===== src/rtl/ttt_pkg.sv =====
// Shared codes for the tic-tac-toe turn controller: cell contents, checker result and FSM states.
package ttt_pkg;

  typedef enum logic [1:0] {
    CELL_EMPTY = 2'b00,
    CELL_P1    = 2'b01,
    CELL_P2    = 2'b10
  } cell_t;

  typedef enum logic [1:0] {
    GE_RUN = 2'b00,
    GE_P1  = 2'b01,
    GE_P2  = 2'b10
  } game_end_t;

  typedef enum logic [1:0] {
    ST_IDLE = 2'b00,
    ST_PLAY = 2'b01,
    ST_OVER = 2'b10
  } state_t;

  localparam int         NUM_CELLS = 9;
  localparam logic [3:0] CELL_LAST = 4'd8;
  localparam logic [3:0] MOVES_MAX = 4'd9;

  // Mark written into the board for the player whose turn it is.
  function automatic logic [1:0] player_mark(input logic turn);
    return turn ? CELL_P2 : CELL_P1;
  endfunction

endpackage


===== src/rtl/ttt_turn_ctrl_if.sv =====
// Move request / response handshake between the player front end and the turn controller.
interface ttt_turn_ctrl_if;
  logic       start;
  logic       place_valid;
  logic [3:0] cell_sel;
  logic       move_ack;
  logic       move_err;

  modport master (
    output start,
    output place_valid,
    output cell_sel,
    input  move_ack,
    input  move_err
  );

  modport slave (
    input  start,
    input  place_valid,
    input  cell_sel,
    output move_ack,
    output move_err
  );
endinterface


===== src/rtl/ttt_bcd_turn_timer.sv =====
// Per-turn countdown: a TICK_DIV prescaler driving a two-digit BCD down-counter that stops at 00.
module ttt_bcd_turn_timer #(
  parameter int         TICK_DIV  = 50_000_000,
  parameter logic [3:0] TURN_TEN  = 4'd3,
  parameter logic [3:0] TURN_UNIT = 4'd0
) (
  input  logic       clk,
  input  logic       rst_n,
  input  logic       load,
  input  logic       run,
  output logic [3:0] ten_digit,
  output logic [3:0] unit_digit,
  output logic       zero
);

  localparam int             PW         = (TICK_DIV > 2) ? $clog2(TICK_DIV) : 1;
  localparam logic [PW-1:0]  PRESC_LAST = PW'(TICK_DIV - 1);

  logic [PW-1:0] presc;

  assign zero = (ten_digit == 4'd0) && (unit_digit == 4'd0);

  // load outranks a same-cycle wrap, so an accepted move drops the pending decrement.
  always_ff @(posedge clk or negedge rst_n) begin
    if (!rst_n) begin
      presc      <= '0;
      ten_digit  <= TURN_TEN;
      unit_digit <= TURN_UNIT;
    end else if (load) begin
      presc      <= '0;
      ten_digit  <= TURN_TEN;
      unit_digit <= TURN_UNIT;
    end else if (run && !zero) begin
      if (presc == PRESC_LAST) begin
        presc <= '0;
        if (unit_digit != 4'd0) begin
          unit_digit <= unit_digit - 4'd1;
        end else begin
          ten_digit  <= ten_digit - 4'd1;
          unit_digit <= 4'd9;
        end
      end else begin
        presc <= presc + PW'(1);
      end
    end
  end

endmodule


===== src/rtl/ttt_turn_ctrl.sv =====
// Tic-tac-toe turn controller: board storage, player alternation, move validation and turn timer.
module ttt_turn_ctrl
  import ttt_pkg::*;
#(
  parameter int         TICK_DIV  = 50_000_000,
  parameter logic [3:0] TURN_TEN  = 4'd3,
  parameter logic [3:0] TURN_UNIT = 4'd0
) (
  input  logic                  clk,
  input  logic                  rst_n,
  ttt_turn_ctrl_if.slave        bus,
  input  logic [1:0]            game_end,
  output logic [1:0]            b0,
  output logic [1:0]            b1,
  output logic [1:0]            b2,
  output logic [1:0]            b3,
  output logic [1:0]            b4,
  output logic [1:0]            b5,
  output logic [1:0]            b6,
  output logic [1:0]            b7,
  output logic [1:0]            b8,
  output logic                  whos_turn,
  output logic [3:0]            ten_digit,
  output logic [3:0]            unit_digit,
  output logic                  playing,
  output logic                  draw
);

  state_t          state, state_nxt;
  logic [8:0][1:0] board;
  logic [3:0]      move_cnt;
  logic            ack_q, err_q, playing_q, draw_q;
  logic            ack_nxt, err_nxt, playing_nxt, draw_nxt;
  logic [1:0]      cell_cur;
  logic            running, accept, reject;
  logic            timer_zero;

  // Read the addressed cell; out-of-range selects read as empty but are rejected below.
  always_comb begin
    cell_cur = CELL_EMPTY;
    for (int i = 0; i < NUM_CELLS; i++) begin
      if (bus.cell_sel == 4'(i)) cell_cur = board[i];
    end
  end

  assign running = (state == ST_PLAY) && (game_end == GE_RUN);
  assign accept  = !bus.start && bus.place_valid && running &&
                   (bus.cell_sel <= CELL_LAST) && (cell_cur == CELL_EMPTY) && !timer_zero;
  assign reject  = !bus.start && bus.place_valid && !accept;

  always_ff @(posedge clk or negedge rst_n) begin
    if (!rst_n) begin
      state     <= ST_IDLE;
      ack_q     <= 1'b0;
      err_q     <= 1'b0;
      playing_q <= 1'b0;
      draw_q    <= 1'b0;
    end else begin
      state     <= state_nxt;
      ack_q     <= ack_nxt;
      err_q     <= err_nxt;
      playing_q <= playing_nxt;
      draw_q    <= draw_nxt;
    end
  end

  always_comb begin
    state_nxt = state;
    if (bus.start) begin
      state_nxt = ST_PLAY;
    end else begin
      case (state)
        ST_PLAY: if ((game_end != GE_RUN) || (move_cnt == MOVES_MAX)) state_nxt = ST_OVER;
        default: state_nxt = state;
      endcase
    end
  end

  // Output values are computed one cycle ahead so every output leaves a flop.
  always_comb begin
    ack_nxt     = accept;
    err_nxt     = reject;
    playing_nxt = (state_nxt == ST_PLAY);
    draw_nxt    = draw_q;
    if (bus.start) begin
      draw_nxt = 1'b0;
    end else if ((state == ST_PLAY) && (game_end == GE_RUN) && (move_cnt == MOVES_MAX)) begin
      draw_nxt = 1'b1;
    end
  end

  always_ff @(posedge clk or negedge rst_n) begin
    if (!rst_n) begin
      board     <= '0;
      whos_turn <= 1'b0;
      move_cnt  <= 4'd0;
    end else if (bus.start) begin
      board     <= '0;
      whos_turn <= 1'b0;
      move_cnt  <= 4'd0;
    end else if (accept) begin
      for (int i = 0; i < NUM_CELLS; i++) begin
        if (bus.cell_sel == 4'(i)) board[i] <= player_mark(whos_turn);
      end
      whos_turn <= ~whos_turn;
      if (move_cnt != MOVES_MAX) move_cnt <= move_cnt + 4'd1;
    end
  end

  ttt_bcd_turn_timer #(
    .TICK_DIV  (TICK_DIV),
    .TURN_TEN  (TURN_TEN),
    .TURN_UNIT (TURN_UNIT)
  ) u_timer (
    .clk        (clk),
    .rst_n      (rst_n),
    .load       (bus.start | accept),
    .run        (running),
    .ten_digit  (ten_digit),
    .unit_digit (unit_digit),
    .zero       (timer_zero)
  );

  assign bus.move_ack = ack_q;
  assign bus.move_err = err_q;
  assign playing      = playing_q;
  assign draw         = draw_q;

  assign b0 = board[0];
  assign b1 = board[1];
  assign b2 = board[2];
  assign b3 = board[3];
  assign b4 = board[4];
  assign b5 = board[5];
  assign b6 = board[6];
  assign b7 = board[7];
  assign b8 = board[8];

endmodule


===== src/flat_wrapper.sv =====
// flat-port wrapper written by rule: the top's interface ports become plain ports
module ttt_turn_ctrl_flat import ttt_pkg::*;
#(
  parameter int         TICK_DIV  = 50_000_000,
  parameter logic [3:0] TURN_TEN  = 4'd3,
  parameter logic [3:0] TURN_UNIT = 4'd0
)
  (clk, rst_n, game_end, b0, b1, b2, b3, b4, b5, b6, b7, b8, whos_turn, ten_digit, unit_digit, playing, draw, bus_start, bus_place_valid, bus_cell_sel, bus_move_ack, bus_move_err);
  ttt_turn_ctrl_if bus_i ();
  input  logic clk;
  input  logic rst_n;
  input  logic [1:0] game_end;
  output logic [1:0] b0;
  output logic [1:0] b1;
  output logic [1:0] b2;
  output logic [1:0] b3;
  output logic [1:0] b4;
  output logic [1:0] b5;
  output logic [1:0] b6;
  output logic [1:0] b7;
  output logic [1:0] b8;
  output logic whos_turn;
  output logic [3:0] ten_digit;
  output logic [3:0] unit_digit;
  output logic playing;
  output logic draw;
  input wire logic [$bits(bus_i.start)-1:0] bus_start;
  input wire logic [$bits(bus_i.place_valid)-1:0] bus_place_valid;
  input wire logic [$bits(bus_i.cell_sel)-1:0] bus_cell_sel;
  output wire logic [$bits(bus_i.move_ack)-1:0] bus_move_ack;
  output wire logic [$bits(bus_i.move_err)-1:0] bus_move_err;
  assign bus_i.start = bus_start;
  assign bus_i.place_valid = bus_place_valid;
  assign bus_i.cell_sel = bus_cell_sel;
  assign bus_move_ack = bus_i.move_ack;
  assign bus_move_err = bus_i.move_err;
  ttt_turn_ctrl #(.TICK_DIV(TICK_DIV), .TURN_TEN(TURN_TEN), .TURN_UNIT(TURN_UNIT)) u_core (.clk(clk), .rst_n(rst_n), .bus(bus_i), .game_end(game_end), .b0(b0), .b1(b1), .b2(b2), .b3(b3), .b4(b4), .b5(b5), .b6(b6), .b7(b7), .b8(b8), .whos_turn(whos_turn), .ten_digit(ten_digit), .unit_digit(unit_digit), .playing(playing), .draw(draw));
endmodule

===== config.mk =====
export PLATFORM = asap7
export DESIGN_NAME = ttt_turn_ctrl_flat
export DESIGN_NICKNAME = d
export VERILOG_FILES = /design/src/rtl/ttt_pkg.sv /design/src/rtl/ttt_turn_ctrl_if.sv /design/src/rtl/ttt_bcd_turn_timer.sv /design/src/rtl/ttt_turn_ctrl.sv /design/src/flat_wrapper.sv
export SDC_FILE = /design/constraint.sdc
export NUM_CORES = 1
export LEC_CHECK = 0
export BUFFER_PORTS_ARGS = -buffer_cell BUFx2_ASAP7_75t_R
export CAP_MARGIN = 20
export CORE_MARGIN = 3
export CORE_UTILIZATION = 30
export CORNER = WC
export DETAILED_ROUTE_END_ITERATION = 6
export GPL_ROUTABILITY_DRIVEN = 0
export SKIP_CTS_REPAIR_TIMING = 1
export SLEW_MARGIN = 0
export SYNTH_ARGS = -nofsm -noshare
export SYNTH_HDL_FRONTEND = slang
export SYNTH_SLANG_ARGS = --single-unit

===== constraint.sdc =====
# times in ps, capacitances in fF
create_clock -name clk -period 532 [get_ports clk]
set_clock_uncertainty 5 [all_clocks]
set_input_delay 79.8 -clock clk [delete_from_list [all_inputs] [get_ports clk]]
set_output_delay 79.8 -clock clk [all_outputs]
set_load 0.5 [all_outputs]

[After elaboration in Yosys (flattened, before gate mapping)]
Cells that the tools add are included.
W data, S select, Z words.
Storage, ports and cells
  word-level logic and storage cells: 129
  RAM bits: 0
  memories kept: 0
  bits in registers: 63
  bits in read-only memories: 0
  output and inout bits: 31
  bits in latches: 0
Cells by class
  multipliers: 0
  divide/modulo/power cells: 0
  reduce and logical (&&, ||, !) cells: 47
  $lt $le $gt $ge: 1
  equal/unequal tests: 14
  shift operators: 0
  mux-type cells: 42
  bitwise gates (word level): 2
  $add $sub $neg: 4
Operators by type and width (number)
  $mux W26: 3
  $mux W2: 22
  $mux W4: 11
  $mux W18: 2
  $reduce_bool A2 Y1: 15
  $add A26 B1 Y26 const B: 1
  $eq A26 B26 Y1 const B: 1
  $reduce_and A2 Y1: 11
  $eq A4 B3 Y1 const B: 4
  $logic_not A4 Y1: 3
  $logic_and A1 B1 Y1: 10
  $eq A4 B2 Y1 const B: 2
  $eq A4 B4 Y1 const B: 2
  $sub A4 B1 Y4 const B: 2
  $add A4 B1 Y4 const B: 1
  $eq A2 B1 Y1 const B: 2
  $eq A4 B1 Y1 const B: 1
  $le A4 B4 Y1 const B: 1
  $logic_not A2 Y1: 2
  $mux W1: 4
  $ne A4 B4 Y1 const B: 1
  $reduce_bool A4 Y1: 1
  $logic_not A1 Y1: 3
  $reduce_and A3 Y1: 1
  4 further kinds: 4

[Depth between registers and ports, before layout]
  depth in word-level cells: 16
  gate-level depth with buffers: 10
  depth with buffers taken out: 8

[Cells and area by module]
From an unflattened synthesis, not the netlist that was laid out.
Second synthesis, totals
  cells, all modules: 350
  area total of the unflattened synthesis: 52.255 um^2
Modules (own cells, without submodules)
  ttt_bcd_turn_timer: area an instance 28.329 um^2, instances 1, cells each 188
  ttt_turn_ctrl: area an instance 23.926 um^2, instances 1, cells each 162

[Worst setup path before layout]
OpenSTA, ideal clock, no wires.
  path type: flip-flop to flip-flop
  from: register u_core.u_timer.presc[0]
  to: register u_core.u_timer.presc[24]
  library setup time: 33.9 ps
  required time: 493.1 ps
  clock period less this slack: 588.5 ps
  slack: -56.5 ps
  buffers on the path: 0
  arrival time: 549.6 ps
  stages on the path, launching flop included: 8
  cells stage by stage: DFFASRHQNx1 OR4x1 OR4x1 OR3x1 OR5x1 OR5x1 XNOR2x2 AND2x2
Between the ends
  cells in the longest elaborated chain, start to end: 4
  elaborated cells between the ends (all ways): 5
RTL lines
  start, declared: RTL line ttt_bcd_turn_timer.sv:19  | logic [PW-1:0] presc;
  start signal, assigned: RTL line ttt_bcd_turn_timer.sv:43  | presc <= presc + PW'(1);
  $add A26 B1 Y26 / $eq A26 B26 Y1 (equally long branches): RTL line ttt_bcd_turn_timer.sv:43, ttt_bcd_turn_timer.sv:34
  $mux W26 (*): RTL line ttt_bcd_turn_timer.sv:34  | if (presc == PRESC_LAST) begin
  $mux W26 (*): RTL line ttt_bcd_turn_timer.sv:33  | end else if (run && !zero) begin
  $mux W26 (*): RTL line ttt_bcd_turn_timer.sv:29  | end else if (load) begin
Every way passes the cells marked *; elsewhere a longest branch is shown, timed or not. The select of a mux whose other input is x is not followed.
A chain may end at the register's enable or synchronous reset.

[Worst setup path after layout]
  from: register u_core.u_timer.presc[2]
  to: register u_core.u_timer.presc[20]
The elaborated chain is that of the path after synthesis.

==> out/metrics.cfg <==
[setup_path]
start_kind=flop
crit_buf_inv=1
crit_path_start=u_core.u_timer.presc[2]
end_kind=flop
slowest_stage=DFFASRHQNx1
worstPathCellList=OR4x1 > OR4x1 > OR3x1 > OR5x1 > BUFx3 > OR3x1 > XOR2x2 > AND2x2
required_ps=592
worstReg2RegStart=u_core.u_timer.presc[2]
crit_type=flop to flop
max_stage_delay_ps=99
crit_fanout=3
cpLargestDelayFamily=simple AND/OR/NAND/NOR gates
worstPathArrival_ps=612

[timing]
fin_setup_tns_ps=-77.5
setup_viol=6
hold_viol_final=0
relSlewSlack_pct=41.7
rsz0062_at_grt=yes
min_period_ps=553
finalCritPeriodShare_pct=104
worst_pin_slew_ps=186
worst_hold_slack_ps=10.3
layout_setup_ws_ps=-20.8
drv_slew=0
max_freq_mhz=1810

[placed_design]
placed_area_um2=64.0
port_buffers=40
place_ws_ps=-33.2
place_hpwl_um=921

[worst_hold_path]
min_path_type=input port to flop
hp-start=bus_place_valid

[grt]
grt_max_degree=38
overflow=0
grt_use_total_pct=4.02
first_global_vias=3705
grt_pass1_wl_um=1900

[final_layout]
fillers=857
nets=540
final_area_um2=66.6
drive_above_1_share_pct=37.4
antenna_cells=0
area_growth_pct=28.6

[synthesis]
seq_area_frac_synth_pct=46.1
postSynth.asyncResetShare_pct=100
netlist_top_cells_area=DFFASRHQNx1 46%, OAI22x1 4.5%, OR3x1 4.2%
ys_types=31
synth_cells=363
synth_most_common_cell=DFFASRHQNx1
syn_area_per_cell_um2=0.143
synthFlopType=DFFASRHQNx1
synth_top_area_share_pct=46.1
synth_area_um2=51.8
ys_warn_count=1
synthTopCellsByCount=63 x DFFASRHQNx1, 49 x INVx1, 25 x OR3x1
ys_seq_elements=63
synth_area_leader_cell=DFFASRHQNx1

[routing]
route.m3.wl_um=581
wire_per_inst_um=1.89
routed_via_density=6.27
route.detailed.drc=0
drtAntennaViolNets=0
initialDrtViolationCount=95
routed_wl_um=1190
wl_m4_um=142
m2Wirelength_um=439
first_pass_iters=4
vias=3945

[power_and_ir_drop]
p_comb_share_pct=15.2
seq_power_share_pct=36.3
internal-power_mw=0.124
powerDensity_nw_per_um2=2760
power.total_mw=0.184
leakage_nw=759
p_switching_mw=0.0598
vdd_ir_drop_max_v=0.000832
sw_frac_of_total_pct=32.5
pwr-share-clk_pct=48.5

[floorplan]
start_util_pct=31.2
core-area_um2=166
die_w_um=19.1
fp.dieH_um=19.1
die_area_um2=366
num_io_pins=41
fp-row-count=47

[status]
violations=setup timing
status=complete, but fails checks

[cts]
cts.htree.levels=3
cts_buffers=9
clk_transition_reported_paths_ps=34
cts-root-buf=BUFx4
cts_sinks=63
clockBufferDepth=2
tritoncts=built
clkLatencyLatePin_ps=92

[run]
maxCapViolCount=0

-- per-stage QoR --
step                      utilization (%)  std cells
after floorplan                         -        425
after global placement               38.6        607
after detailed placement             38.6        607
after global routing                 40.2        629
after CTS                            39.8        623
final                                40.2        629
-- worst paths after layout --
kind,to,slack (ps),cells past startpoint
hold / removal,u_core.bus.move_err,10,2
min in group asynchronous,u_core.u_timer.presc[14],25,2
hold reg to reg,u_core.b1[1],82,1
setup reg to reg,u_core.u_timer.presc[20],-21,8
setup / recovery,u_core.u_timer.presc[20],-21,8
max in group asynchronous,u_core.u_timer.presc[16],356,3
-- placed cells by master (no fill, tap or decap), types with 5 or more instances in the layout --
cell,synthesis,layout
XOR2x2,10,10
TIEHIx1,1,63
INVx1,49,48
AOI21x1,5,5
OR5x1,10,10
NOR2x1,13,12
OAI22x1,16,16
OAI21x1,10,11
DFFASRHQNx1,63,63
AND4x1,8,8
AND2x2,19,19
OR3x1,25,25
BUFx3,2,10
BUFx2,19,102
OA21x2,8,8
BUFx4,0,9
OA211x2,7,7
OR2x2,12,12
OR4x1,18,17
NAND2x1,20,20
AND3x1,17,17
AO21x1,10,10
-- state kept, by name, summed over array words and instances, names as in the netlist, 4 cells and up --
signal                     count
u_core.u_timer.ten_digit       4
u_core.u_timer.unit_digit      4
u_core.move_cnt                4
u_core.u_timer.presc          26
-- layer usage --
metal | vias to the layer above | GRT usage [%] | share of wire (%)
M6 | 0 | 0 | 0
M7 | - | 0 | 0
M2 | 2212 | 8.16 | 37
M4 | 28 | 2.67 | 12
M5 | 0 | 0.913 | 2.3
M3 | 173 | 7.90 | 49
M1 | 1532 | - | -
-- logic make-up after synthesis --
logic type | synth area share [%]
flip-flops | 46.1
other | 0.0844
AND/OR/NAND/NOR | 26.6
XOR/XNOR | 4.33
buffers and inverters | 7.88
AO/OA/AOI/OAI | 15.0
-- final cells by class --
type | count | area, um2 | share of cell area, %
inverters | 50 | 2.26 | 3.39
tie cells | 63 | 2.76 | 4.13
flip-flops and latches | 63 | 23.9 | 35.8
clock buffers | 13 | 1.68 | 2.52
well taps | 94 | 2.74 | 4.11
clock inverters | 3 | 0.262 | 0.394
multi-input cells | 227 | 24.2 | 36.3
repair buffers | 116 | 8.89 | 13.3
-- power by group through the flow --
stage / clock (mW) / combinational (mW) / sequential, mW
global route: 0.0947 / 0.0297 / 0.0670
floorplan: 0 / 0.0186 / 0.0689
finish: 0.0893 / 0.0280 / 0.0669
CTS: 0.0907 / 0.0275 / 0.0669
global placement: 0 / 0.0272 / 0.0687
detailed placement: 0 / 0.0275 / 0.0688
Power figures use the tool's default switching activity.
